## src/rtl/cam_frame_writer_pkg.sv

```systemverilog
// Image geometry and pixel widths shared by the camera capture, color processing
// and centroid blocks.
package cam_frame_writer_pkg;

  localparam int C_IMG_COLS    = 160;  // pixels per line
  localparam int C_IMG_ROWS    = 120;  // lines per frame
  localparam int C_NB_IMG_PXLS = 15;   // frame buffer address width
  localparam int C_NB_BUF      = 12;   // RGB444 pixel width

endpackage

```

## src/rtl/cam_frame_writer.sv

```systemverilog
// Packs camera byte pairs into RGB444 pixels and writes them into the frame buffer.
// Latency: 1 cycle from the accepting edge of a pixel's 2nd byte to wea; frame pulses 1 cycle after vsync rises.
// No backpressure: the camera free-runs, so surplus pixels are dropped and flagged rather than stalled.
module cam_frame_writer
  import cam_frame_writer_pkg::*;
#(
  parameter int c_img_cols    = C_IMG_COLS,
  parameter int c_img_rows    = C_IMG_ROWS,
  parameter int c_nb_img_pxls = C_NB_IMG_PXLS,
  parameter int c_nb_buf      = C_NB_BUF
) (
  input  logic                     clk,
  input  logic                     rst,
  input  logic                     cam_vsync,
  input  logic                     cam_href,
  input  logic                     cam_byte_vld,
  input  logic [7:0]               cam_byte,
  output logic                     wea,
  output logic [c_nb_img_pxls-1:0] addrin,
  output logic [c_nb_buf-1:0]      datain,
  output logic                     capture_newframe,
  output logic                     frame_err
);

  typedef enum logic [1:0] {S_WAIT, S_VBLANK, S_FRAME} state_t;

  localparam int CW = $clog2(c_img_cols + 1);
  localparam int RW = $clog2(c_img_rows + 1);
  localparam logic [CW-1:0]            COLS_C    = CW'(c_img_cols);
  localparam logic [RW-1:0]            ROWS_C    = RW'(c_img_rows);
  localparam logic [c_nb_img_pxls-1:0] LINE_STEP = c_nb_img_pxls'(c_img_cols);

  state_t                   state, state_nxt;
  logic                     href_d;
  logic                     phase, phase_nxt;
  logic                     overflow, overflow_nxt;
  logic                     dangling, dangling_nxt;
  logic [3:0]               red, red_nxt;
  logic [CW-1:0]            col, col_nxt;
  logic [RW-1:0]            row, row_nxt;
  logic [c_nb_img_pxls-1:0] line_base, line_base_nxt;
  logic                     wr_nxt;
  logic                     accept, href_fall, frame_end, frame_ok;

  assign accept    = (state == S_FRAME) & cam_href & cam_byte_vld;
  assign href_fall = href_d & ~cam_href;
  assign frame_end = (state == S_FRAME) & cam_vsync;
  // Uses post-line-accounting values so an href fall coinciding with vsync still counts
  assign frame_ok  = (row_nxt == ROWS_C) & ~overflow_nxt & ~dangling_nxt;

  always_ff @(posedge clk) begin
    if (rst) state <= S_WAIT;
    else     state <= state_nxt;
  end

  always_comb begin
    state_nxt = state;
    case (state)
      S_WAIT:   if (cam_vsync)  state_nxt = S_VBLANK;
      S_VBLANK: if (!cam_vsync) state_nxt = S_FRAME;
      S_FRAME:  if (cam_vsync)  state_nxt = S_VBLANK;
      default:                  state_nxt = S_WAIT;
    endcase
  end

  always_comb begin
    col_nxt       = col;
    row_nxt       = row;
    line_base_nxt = line_base;
    phase_nxt     = phase;
    red_nxt       = red;
    overflow_nxt  = overflow;
    dangling_nxt  = dangling;
    wr_nxt        = 1'b0;
    if (state != S_FRAME) begin
      col_nxt       = '0;
      row_nxt       = '0;
      line_base_nxt = '0;
      phase_nxt     = 1'b0;
      overflow_nxt  = 1'b0;
      dangling_nxt  = 1'b0;
    end else begin
      if (accept) begin
        if (!phase) begin
          red_nxt   = cam_byte[3:0];
          phase_nxt = 1'b1;
        end else begin
          phase_nxt = 1'b0;
          if (col < COLS_C && row < ROWS_C) wr_nxt = 1'b1;
          else                              overflow_nxt = 1'b1;
          // Parks one past the last column so every later pixel stays out of range
          if (col < COLS_C) col_nxt = col + 1'b1;
        end
      end
      if (href_fall) begin
        if (phase) begin
          dangling_nxt = 1'b1;
          phase_nxt    = 1'b0;
        end
        if (col != '0) begin
          col_nxt = '0;
          if (row < ROWS_C) begin
            row_nxt       = row + 1'b1;
            line_base_nxt = line_base + LINE_STEP;
          end
        end
      end
    end
  end

  always_ff @(posedge clk) begin
    if (rst) begin
      href_d           <= 1'b0;
      col              <= '0;
      row              <= '0;
      line_base        <= '0;
      phase            <= 1'b0;
      red              <= '0;
      overflow         <= 1'b0;
      dangling         <= 1'b0;
      wea              <= 1'b0;
      addrin           <= '0;
      datain           <= '0;
      capture_newframe <= 1'b0;
      frame_err        <= 1'b0;
    end else begin
      href_d           <= cam_href;
      col              <= col_nxt;
      row              <= row_nxt;
      line_base        <= line_base_nxt;
      phase            <= phase_nxt;
      red              <= red_nxt;
      overflow         <= overflow_nxt;
      dangling         <= dangling_nxt;
      wea              <= wr_nxt;
      if (wr_nxt) begin
        addrin <= line_base + c_nb_img_pxls'(col);
        datain <= c_nb_buf'({red, cam_byte});
      end
      capture_newframe <= frame_end & frame_ok;
      frame_err        <= frame_end & ~frame_ok;
    end
  end

endmodule

```

## config.mk

```make
export PLATFORM = ihp-sg13g2
export DESIGN_NAME = cam_frame_writer
export DESIGN_NICKNAME = d
export VERILOG_FILES = /design/src/rtl/cam_frame_writer_pkg.sv /design/src/rtl/cam_frame_writer.sv
export SDC_FILE = /design/constraint.sdc
export NUM_CORES = 1
export LEC_CHECK = 0
export ABC_AREA = 0
export BUFFER_PORTS_ARGS = -buffer_cell sg13g2_buf_1
export CAP_MARGIN = 20
export CORE_MARGIN = 20
export CORE_UTILIZATION = 43
export DETAILED_ROUTE_END_ITERATION = 10
export GPL_ROUTABILITY_DRIVEN = 0
export PLACE_DENSITY = 0.72
export SYNTH_ARGS = -nofsm -noshare
export SYNTH_HDL_FRONTEND = slang
export SYNTH_SLANG_ARGS = --single-unit
```

## constraint.sdc

```tcl
create_clock -name clk -period 2.3 [get_ports clk]
set_input_delay 0.345 -clock clk [delete_from_list [all_inputs] [get_ports clk]]
set_output_delay 0.345 -clock clk [all_outputs]
set_load 0.02 [all_outputs]
```

* Word level (Yosys, flattened, before mapping)
Cells that the tools add are included.
Storage, ports and cells: output and inout bits 30, logic and storage cells 75, register bits after elaboration 70
Cells by class: reductions and logical operators 8, muxes and demuxes 27, order comparisons 2, add/sub/neg operators 4, bitwise operators 14, equal/unequal tests 6
Operator list (number):
- $mux W8 | 5
- $mux W7 | 4
- $add A15 B8 Y15 | 1
- $add A15 B8 Y15 const B | 1
- $mux W1 | 15
- $add A8 B1 Y8 const B | 1
- $and A1 B1 Y1 | 8
- $lt A8 B8 Y1 const B | 1
- $reduce_bool A8 Y1 | 1
- $add A7 B1 Y7 const B | 1
- $eq A7 B7 Y1 const B | 1
- $lt A7 B7 Y1 const B | 1
- $not A1 Y1 | 6
- $reduce_and A3 Y1 | 2
- $mux W2 | 2
- $ne A2 B2 Y1 const B | 2
- $pmux W2 S2 | 1
- $reduce_or A2 Y1 | 2
- $eq A2 B1 Y1 const B | 1
- $eq A2 B2 Y1 const B | 1
- $logic_not A2 Y1 | 1
- $ne A2 B1 Y1 const B | 1
- $reduce_and A2 Y1 | 1
- $logic_and A1 B1 Y1 | 1

* Depth between registers and ports, before layout
Gate-level depths: netlist of run 1.
depth in word-level cells 11, gate-level depth with buffers 9

* Least setup slack after synthesis of run 1
Ideal clock, no wire load.
kind input port to flip-flop, from in cam_href, to reg capture_newframe, stages 7, arrival 1138 ps, setup time 116 ps, path buffers 1, data required time 2184 ps, path slack 1046 ps, cells stage by stage nand2b_1 a221oi_1 buf_4 nand3_1 xor2_1 and4_1 and2_1
Between the ends: cells in the longest elaborated chain, start to end 8
RTL lines:
- start: declaration | RTL line cam_frame_writer.sv:15 | input logic cam_href,
- $not A1 Y1 or $and A1 B1 Y1 (tied branches) | RTL line cam_frame_writer.sv:46, cam_frame_writer.sv:45
- $and A1 B1 Y1, on equally long branches | RTL line cam_frame_writer.sv:46, cam_frame_writer.sv:45
- $mux W7 or $mux W1 (tied branches) | RTL line cam_frame_writer.sv:95, cam_frame_writer.sv:83
- $mux W7 or $mux W1 (tied branches) | RTL line cam_frame_writer.sv:75 | if (state != S_FRAME) begin
- $eq A7 B7 Y1 or $not A1 Y1 (tied branches) | RTL line cam_frame_writer.sv:49 | assign frame_ok = (row_nxt == ROWS_C) & ~overflow_nxt & ~dangling_nxt;
- $and A1 B1 Y1 | RTL line cam_frame_writer.sv:49
- $and A1 B1 Y1 * | RTL line cam_frame_writer.sv:49
- $and A1 B1 Y1 * | RTL line cam_frame_writer.sv:140 | capture_newframe <= frame_end & frame_ok;
- end signal: assignment | RTL line cam_frame_writer.sv:140
- end: declaration | RTL line cam_frame_writer.sv:21 | output logic capture_newframe,
Every way passes the cells marked *; elsewhere a longest branch is shown, timed or not. A chain may end at the register's enable or synchronous reset.

* Worst setup path in the final report of run 1
from reg col[5], to reg capture_newframe
Between the ends: cells in the longest elaborated chain, start to end 10
RTL lines:
- start: declaration | RTL line cam_frame_writer.sv:39 | logic [CW-1:0] col, col_nxt;
- start signal: assignment | RTL line cam_frame_writer.sv:128 | col <= col_nxt;
- $lt A8 B8 Y1 | RTL line cam_frame_writer.sv:89 | if (col < COLS_C && row < ROWS_C) wr_nxt = 1'b1;
- $logic_and A1 B1 Y1 | RTL line cam_frame_writer.sv:89
- $mux W1 | RTL line cam_frame_writer.sv:89
- $mux W1 | RTL line cam_frame_writer.sv:84 | if (!phase) begin
- $mux W1 | RTL line cam_frame_writer.sv:83 | if (accept) begin
- $mux W1 | RTL line cam_frame_writer.sv:75
- $not A1 Y1 | RTL line cam_frame_writer.sv:49
- $and A1 B1 Y1 * (2 in series) | RTL line cam_frame_writer.sv:49
- $and A1 B1 Y1 * | RTL line cam_frame_writer.sv:140
Marked as above.

==> reports/qor.txt, run 1 <==
Final Cell Area -> 6860 µm²
largest family of logic cells by synthesized area -> simple AND/OR/NAND/NOR gates
XOR/XNOR share of the synthesized area -> 0.0788
Antenna Violating Nets Remaining -> 0
family with the most delay on the worst path -> simple AND/OR/NAND/NOR gates
Leak -> 381 nW
worst relative slew slack -> 0.799
drt via density -> 5.15
status -> finished with violations
GR Overflow Total -> 0
yosys warns -> 1
unrepaired setup endpoints after global routing -> false
Mean Syn Cell Area -> 17.1 µm²
Pre-antenna DRT Iters -> 4
setup_tns -> 0 ns
Multi-input gate area -> 2310 µm²
Synth area leader -> dfrbpq_1
Skew-Pair Late Insertion Delay -> 0.33 ns
Internal Power -> 2.08 mW
failing checks -> max-fanout violations
Layout Area Growth over Synthesis -> 20.2%
TritonCTS clock tree -> built
CTS Buf Count -> 17
Worst Tran Pin Value -> 0.505 ns
DIE WIDTH -> 155 µm
clock sink count -> 65
Post-CTS Setup Bufs -> 0
Worst Setup End Kind -> flop
Tapcells -> 0
mux cell area share after synthesis -> 0.00318
switching part of the total -> 0.145
Seq cells post-synth -> 65
Worst Path Arrival -> 1.75 ns
Max Clock Freq -> 0.654 GHz
Clock Path Buffers -> 2
Area contributors post-synth -> dfrbpq_1 56%, nand2_1 7.2%, a21oi_1 7.0%
initial antenna violation count -> 0
share of cells above drive strength 1 -> 0.0405
n_diodes -> 0
R2R setup slack -> 0.77 ns
dpl cell area -> 6390 µm²
Pwr Density -> 355 nW/µm²
Starting DRT DRC Count -> 118
FF/Latch Area -> 3180 µm²
Clock transition at path regs -> 0.03 ns
slowest stage delay, CP -> 0.42 ns
Final period util -> 0.665
crit path time final -> 1.53 ns
post-synth top area share -> 0.558
register area share after synthesis -> 0.558
Die Y -> 155 µm
worst-path fanout max -> 7
final net count -> 469
Fill cells -> 716
core area -> 12600 µm²
Critical R2R Launch -> col[5]
Final Max Slew Viols -> 0
final setup vio count -> 0
Post-synth top cells -> 65 x dfrbpq_1, 57 x nand2_1, 44 x a21oi_1
simple-gate share of the synthesized area -> 0.230
Syn Std Cell Area -> 5710 µm²
Peak VDD IR -> 0.00508 V
largest net degree at the start of global routing -> 17
FF-to-FF path depth -> 6
critical path, cell by cell -> nor4_2, a221oi_1, nand3_1, xor2_1, and4_1, and2_1
Starting Density -> 0.454
global-route usage over all layers -> 0.0556
post-DR wirelength/cell -> 19.5 µm
vias in the first global route -> 2490
clk_skew -> 0.00422 ns
max-fanout violation count -> 1
dpl hpwl -> 7010 µm
Max Cap Viol -> 0
Setup CP Type -> reg -> reg
R2R Path End -> capture_newframe
Hold Vio Cnt, Final -> 0
CP startpoint -> col[5]
final WL -> 9160 µm
switching pwr -> 355 µW
via count -> 2415
Synth Flop Type -> dfrbpq_1
H-tree depth -> 4
# DRC -> 0
clock root cell -> buf_4
FP Rows -> 29
Post-Synthesis Cells -> 333
Compound-Gate Fraction of Synth Area -> 0.0931
Post-CTS Resized -> 0
Buf+Inv Stages, Crit Path -> 0
first-pass GRT wire length -> 14900 µm
DIE AREA -> 24100 µm²
Yosys cell types -> 27
sequential fraction of design power -> 0.629
count leader, synth -> dfrbpq_1
clock share of power -> 0.357
Crit-path slowest cell -> a221oi_1
Stages on worst setup path -> 6
Hold WC Path Type -> in -> reg
Worst EP required -> 2.52 ns
crit path to -> capture_newframe
Ports -> 43
port bufs -> 42
Worst setup SP type -> flop
CTS Hold Bufs -> 0
combinational power share -> 0.014
## worst min-delay path by stage
stage	to	slack (ns)	from	depth (start not counted)
5_1_grt	state[1]	0.13	cam_vsync	2
2_1_floorplan	datain[10]	0.27	red[2]	2
3_3_place_gp	datain[9]	0.28	red[1]	2
6_report	state[1]	0.15	cam_vsync	2
4_1_cts	state[1]	0.13	cam_vsync	2
3_5_place_dp	datain[5]	0.29	datain[5]	2
## power by group through the flow
| stage | Combinational (mW) | Sequential [mW] | Clock [mW] |
|---|---|---|---|
| after global routing | 0.0413 | 1.53 | 0.944 |
| after CTS | 0.0336 | 1.53 | 0.895 |
| after global placement | 0.0334 | 1.55 | 0 |
| final | 0.0351 | 1.53 | 0.870 |
| after detailed placement | 0.0334 | 1.55 | 0 |
| after floorplan | 0.0226 | 1.55 | 0 |
## flip-flops by register name, indices dropped and copies added (netlist names)
name and flops:
line_base 10, overflow 1, state 2, capture_newframe 1, red 4, addrin 15
datain 12, row 7, phase 1, frame_err 1, href_d 1, col 8
wea 1, dangling 1
## layout make-up
type                            count  area share
Sequential cell                    65       0.464
Multi-Input combinational cell    248       0.337
Tie cell                           65      0.0687
Timing Repair Buffer               55      0.0582
Clock buffer                       17      0.0571
Clock inverter                     15      0.0119
Inverter                            4     0.00317
## stage by stage
stage                     hold WS [ns]  power, mW  cells  setup WS, ns  utilization
after global routing             0.132       2.52    469         0.635        0.546
final                            0.146       2.44    469         0.771        0.546
after CTS                        0.133       2.46    469         0.771        0.546
after floorplan                  0.274       1.57    397          1.05            -
after global placement           0.281       1.58    437         0.688        0.508
after detailed placement         0.290       1.58    437         0.665        0.508
## per-layer routing
| layer | up-vias | wire [µm] | global-route usage |
|---|---|---|---|
| Metal2 | 1042 | 5220 | 0.145 |
| Metal4 | 0 | 245 | 0 |
| Metal5 | - | 0 | 0 |
| Metal3 | 26 | 3700 | 0.0847 |
| Metal1 | 1347 | - | - |
## placed cells by master (no fill, tap or decap)
master,n
buf_8,16
tiehi,65
a221oi_1,2
nand3_1,13
a21o_1,1
and3_1,3
o21ai_1,10
inv_1,19
buf_1,55
mux2_1,1
nand2_1,57
nor4_2,1
xnor2_1,16
and4_1,3
nor2b_1,6
buf_4,1
dfrbpq_1,65
a21oi_1,44
nor2_1,41
nor2b_2,1
nor4_1,2
or2_1,2
xor2_1,15
nand2b_1,10
and2_1,11
nor3_1,9
## kinds of logic after synthesis
group / Yosys count
simple gates: 159
other cells: 1
buf+inv: 19
xor+xnor: 31
flops: 65
mux: 1
compound gates: 57
(Power assumes the default switching activity.)
==> run 2: changes to the inputs <==
--- a/config.mk
+++ b/config.mk
@@ -5,14 +5,14 @@
 export SDC_FILE = /design/constraint.sdc
 export NUM_CORES = 1
 export LEC_CHECK = 0
-export ABC_AREA = 0
+export ABC_AREA = 1
 export BUFFER_PORTS_ARGS = -buffer_cell sg13g2_buf_1
 export CAP_MARGIN = 20
 export CORE_MARGIN = 20
 export CORE_UTILIZATION = 43
 export DETAILED_ROUTE_END_ITERATION = 10
 export GPL_ROUTABILITY_DRIVEN = 0
-export PLACE_DENSITY = 0.72
+export PLACE_DENSITY = 0.74
 export SYNTH_ARGS = -nofsm -noshare
 export SYNTH_HDL_FRONTEND = slang
 export SYNTH_SLANG_ARGS = --single-unit
==> constraint.sdc (replaced) <==
create_clock -name clk -period 1.4 [get_ports clk]
set_input_delay 0.21 -clock clk [delete_from_list [all_inputs] [get_ports clk]]
set_output_delay 0.21 -clock clk [all_outputs]
set_load 0.02 [all_outputs]
==> run 2 against run 1 <==
The run still ends with max-fanout violations unresolved; sequential share of layout area decreased by 1.8 points; final cell count grew 9.6%; clock skew down 0.0016 ns; area after synthesis is 2.3% lower; global-route usage increased by 0.16 points; fmax increased by 13%; non-clock buffer count is 20 higher; wire length is 6.3% higher; combinational power up 99%.
==> reports/qor.txt, run 2 <==
first-pass GRT wire length -> 15600 µm
failing checks -> max-fanout violations
clk_skew -> 0.00265 ns
Post-Layout Cell Count -> 514
Worst setup SP type -> flop
Seq cells post-synth -> 65
final worst slack -> 0.0420 ns
final WL -> 9740 µm
Clock transition at path regs -> 0.03 ns
n_diodes -> 0
Synth area leader -> dfrbpq_1
clock sink count -> 65
Max Clock Freq -> 0.736 GHz
DR WL Metal3 -> 4300 µm
dpl cell area -> 6510 µm²
FF-to-FF path depth -> 11
Area contributors post-synth -> dfrbpq_1 57%, a21oi_1 7.5%, nand2_1 5.6%
Worst Path Arrival -> 1.55 ns
largest net degree at the start of global routing -> 17
Skew-Pair Late Insertion Delay -> 0.33 ns
Pwr Density -> 563 nW/µm²
most frequent cells in the layout -> 65 x tiehi, 65 x buf_1, 64 x dfrbpq_1, 58 x inv_1, 45 x a21oi_1
Post-synth top cells -> 65 x dfrbpq_1, 46 x a21oi_1, 44 x inv_1
unrepaired setup endpoints after global routing -> true
port bufs -> 42
Starting Density -> 0.449
worst-path fanout max -> 8
Starting DRT DRC Count -> 90
Syn Std Cell Area -> 5580 µm²
Top reg by flops -> addrin
# DRC -> 0
simple-gate share of the synthesized area -> 0.215
core area -> 12400 µm²
Layout Area Growth over Synthesis -> 28.0%
Yosys cell types -> 25
clock root cell -> buf_4
routed length on Metal2 -> 5260 µm
Final period util -> 0.970
Hold WC Path Type -> in -> reg
post-synth top area share -> 0.571
Compound-Gate Fraction of Synth Area -> 0.134
DIE WIDTH -> 154 µm
drt via density -> 5.10
mux cell area share after synthesis -> 0
vias in the first global route -> 2686
Antenna Violating Nets Remaining -> 0
Synth Flop Type -> dfrbpq_1
register area share after synthesis -> 0.571
Total Power -> 4.02 mW
count leader, synth -> dfrbpq_1
Peak VDD IR -> 0.00729 V
placed cells -> 474
final net count -> 514
TritonCTS clock tree -> built
Largest register FFs -> 15
Clock Path Buffers -> 2
worst hold stages -> 3
H-tree depth -> 4
Ports -> 43
share of cells above drive strength 1 -> 0.0875
Worst EP required -> 1.60 ns
Final Cell Area -> 7140 µm²
Final Max Slew Viols -> 0
FP Rows -> 29
Top Registers -> addrin x15, datain x12, line_base x10
Mean Syn Cell Area -> 15.8 µm²
Worst Tran Pin Value -> 0.271 ns
DP Worst Slack -> -0.0823 ns
initial antenna violation count -> 0
worst relative slew slack -> 0.892
GR Overflow Total -> 0
Worst Setup End Kind -> flop
via count -> 2619
global-route usage over all layers -> 0.0572
WL Metal4 -> 175 µm
final setup vio count -> 0
Die Y -> 154 µm
Setup CP Type -> reg -> reg
post-DR wirelength/cell -> 18.9 µm
Post-Synthesis Cells -> 354
CTS Buf Count -> 17
Leak -> 361 nW
dpl hpwl -> 7610 µm
largest family of logic cells by synthesized area -> simple AND/OR/NAND/NOR gates
status -> finished with violations
crit path time final -> 1.36 ns
XOR/XNOR share of the synthesized area -> 0.0208
yosys warns -> 1
Tapcells -> 0
DIE AREA -> 23700 µm²
Pre-antenna DRT Iters -> 4
max-fanout violation count -> 1
Hold Vio Cnt, Final -> 0
Max Cap Viol -> 0
## run 2: cell types whose count changed after synthesis, sizes merged, moves of 3 or more
cell and delta:
buf -4, inv +40, nand2 -11, and2 -9, xor2 -13, o21ai +24
xnor2 -10, and4 -3, nor2b -3, nor3 +10
## run 2: per-layer routing
layer,GRT usage,part of all wire,up-vias
Metal5,0,0,-
Metal3,0.0923,0.44,33
Metal4,0.00155,0.018,0
Metal2,0.141,0.54,1135
Metal1,-,-,1451
## run 2: worst max-delay path: stages (launching register included)
cell and delay, ns:
dfrbpq_1 0.20, inv_1 0.05, nor2_2 0.11, nand3_1 0.16, nor2_2 0.13, inv_1 0.09
nor2_2 0.07, buf_8 0.09, buf_8 0.08, buf_4 0.11, o21ai_1 0.07, a21oi_1 0.08
## run 2: logic make-up (layout without fill, tap and decap cells)
logic type             after synthesis  count (layout)
other                                1              65
buffers and inverters               55             151
flip-flops                          65              65
AO/OA/AOI/OAI                       82              82
AND/OR/NAND/NOR                    143             143
XOR/XNOR                             8               8
## run 2: final timing paths
path / endpoint / slack [ns] / start
worst min register to register: overflow / 0.29 / overflow
worst max-delay path: datain[2] / 0.04 / state[1]
worst max register to register: datain[2] / 0.04 / state[1]
worst min-delay path: datain[4] / 0.05 / cam_byte[4]
## run 2: cell type report
cell class	instances	area [µm²]
repair buffers	75	671
clock buffers	17	392
multi-input cells	233	2100
clock inverters	15	81.6
inverters	44	241
fillers	687	5280
flip-flops and latches	65	3190
tie cells	65	472
## run 2: through the flow
step,hold slack [ns],util,TNS (ns)
3_3_place_gp,0.271,0.524,-0.0565
4_1_cts,0.0313,0.564,-0.00352
5_1_grt,0.0230,0.575,-0.440
6_report,0.0455,0.575,0
2_1_floorplan,0.269,-,0
3_5_place_dp,0.283,0.524,-0.875
## run 2: repair_timing
action                     4_1_cts  5_1_grt
setup buffers                    2        7
pin swaps                        2        5
setup endpoints to repair       18       25
gates resized for setup          3       14
hold buffers                     0        0
## run 2: power breakdown
group | internal (mW) | total, mW | switching [mW]
Clock | 0.891 | 1.43 | 0.542
Sequential | 2.52 | 2.52 | 0.00165
Combinational | 0.0205 | 0.0700 | 0.0495
Total | 3.43 | 4.02 | 0.594
==> run 3: changes to the inputs <==
==> constraint.sdc (replaced) <==
create_clock -name clk -period 1.4 [get_ports clk]
set_input_delay 0.28 -clock clk [delete_from_list [all_inputs] [get_ports clk]]
set_output_delay 0.28 -clock clk [all_outputs]
set_load 0.02 [all_outputs]
==> run 3 against run 2 <==
The run still ends with max-fanout violations unresolved; utilization shrank 0.44 points; global-route usage grew 0.14 points; clock skew grew 0.0058 ns; critical path type unchanged.
==> reports/qor.txt, run 3 (synthesized netlist as in run 2, its figures left out) <==
Pwr Density -> 569 nW/µm²
clock sink count -> 65
initial antenna violation count -> 0
Max Clock Freq -> 0.776 GHz
largest net degree at the start of global routing -> 17
hold_sp -> cam_byte[7]
Worst Path Arrival -> 1.50 ns
Worst EP required -> 1.61 ns
DIE WIDTH -> 154 µm
via count -> 2644
Fill cells -> 688
Top reg by flops -> addrin
H-tree depth -> 4
Total Power -> 4.03 mW
Peak VDD IR -> 0.00780 V
placed cells -> 481
Skew-Pair Late Insertion Delay -> 0.33 ns
final net count -> 519
FP Rows -> 29
TritonCTS clock tree -> built
core area -> 12400 µm²
first-pass GRT wire length -> 15800 µm
worst relative slew slack -> 0.906
# DRC -> 0
clk_skew -> 0.00842 ns
Top Registers -> addrin x15, datain x12, line_base x10
final setup vio count -> 0
Largest register FFs -> 15
Final Max Slew Viols -> 0
drt via density -> 5.09
Layout Area Growth over Synthesis -> 27.0%
CP startpoint -> col[5]
Worst Setup End Kind -> flop
Die Y -> 154 µm
GR Overflow Total -> 0
Antenna Violating Nets Remaining -> 0
status -> finished with violations
most frequent cells in the layout -> 74 x buf_1, 65 x tiehi, 59 x inv_1, 59 x dfrbpq_1, 46 x a21oi_1
Max Cap Viol -> 0
family with the most delay on the worst path -> simple AND/OR/NAND/NOR gates
dpl hpwl -> 7590 µm
crit path time final -> 1.29 ns
max-fanout violation count -> 1
port bufs -> 42
Crit-path slowest cell -> dfrbpq_2
Worst Tran Pin Value -> 0.237 ns
vias in the first global route -> 2632
post-layout util -> 0.571
worst-path fanout max -> 4
final WL -> 9770 µm
DP Worst Slack -> 0.0642 ns
most common cell after layout, fill and taps aside -> buf_1
Buf+Inv Stages, Crit Path -> 0
Final period util -> 0.920
Tapcells -> 0
clock root cell -> buf_4
Starting Density -> 0.449
Pre-antenna DRT Iters -> 4
n_diodes -> 0
CTS Buf Count -> 17
Clock Path Buffers -> 2
critical path, cell by cell -> nand2_2, o21ai_1, nand2_1, nand2_2, nand4_1, nor3_2, nand3_1, nand2_1, nor2b_1, nor2b_1
DIE AREA -> 23700 µm²
final worst slack -> 0.112 ns
failing checks -> max-fanout violations
Critical R2R Launch -> col[5]
share of cells above drive strength 1 -> 0.0790
Starting DRT DRC Count -> 68
Ports -> 43
Hold Vio Cnt, Final -> 0
Worst setup SP type -> flop
Clock transition at path regs -> 0.03 ns
post-DR wirelength/cell -> 18.8 µm
Leak -> 362 nW
Setup CP Type -> reg -> reg
Hold WC Path Type -> in -> reg
Post-Layout Cell Count -> 519
global-route usage over all layers -> 0.0586
slowest stage delay, CP -> 0.21 ns
CTS Hold Bufs -> 0
-- run 3: cell types whose count changed in the layout (fill, tap and decap cells not counted), moves of 2 or more --
cell,before,now
nor2_1,35,37
buf_1,65,74
dfrbpq_1,64,59
nor2_2,7,5
buf_4,5,2
dfrbpq_2,1,6
buf_8,22,18
buf_2,0,3
-- run 3: worst min-delay path: stages --
cell     delay (ns)
buf_1          0.05
inv_1          0.03
a21oi_1        0.05
-- run 3: routing by layer --
| metal | track usage | vias to the layer above | wire, µm |
|---|---|---|---|
| Metal5 | 0 | - | 0 |
| Metal4 | 0 | 0 | 299 |
| Metal3 | 0.0923 | 45 | 4280 |
| Metal2 | 0.149 | 1142 | 5200 |
| Metal1 | - | 1457 | - |
-- run 3: per-stage QoR --
| stage | hold slack [ns] | area, µm² | TNS, ns |
|---|---|---|---|
| finish | 0.113 | 7090 | 0 |
| global route | 0.0938 | 7090 | -0.0112 |
| CTS | 0.104 | 7020 | 0 |
| detailed placement | 0.279 | 6540 | 0 |
| global placement | 0.274 | 6540 | 0 |
| floorplan | 0.269 | 6040 | 0 |
-- run 3: worst paths after layout --
kind	to	slack, ns	cells past startpoint
min reg2reg	datain[8]	0.29	2
max	addrin[14]	0.11	10
min	datain[7]	0.11	3
max reg2reg	addrin[14]	0.11	10
-- run 3: timing repair --
item	CTS	global route
resized for setup	0	9
endpoints found under the setup margin	0	9
setup buffers	0	6
-- run 3: final cells by class --
cell class | count | area [µm²] | share of cell area
multi-input cells | 233 | 2080 | 0.294
repair buffers | 80 | 626 | 0.0883
clock inverters | 15 | 81.6 | 0.0115
clock buffers | 17 | 392 | 0.0553
inverters | 44 | 240 | 0.0338
flip-flops and latches | 65 | 3200 | 0.451
tie cells | 65 | 472 | 0.0666
-- run 3: power breakdown --
group	internal, mW	total (mW)	switching, mW
logic	0.0143	0.0623	0.0479
registers	2.52	2.52	0.00172
clock network	0.892	1.45	0.559
total	3.42	4.03	0.609
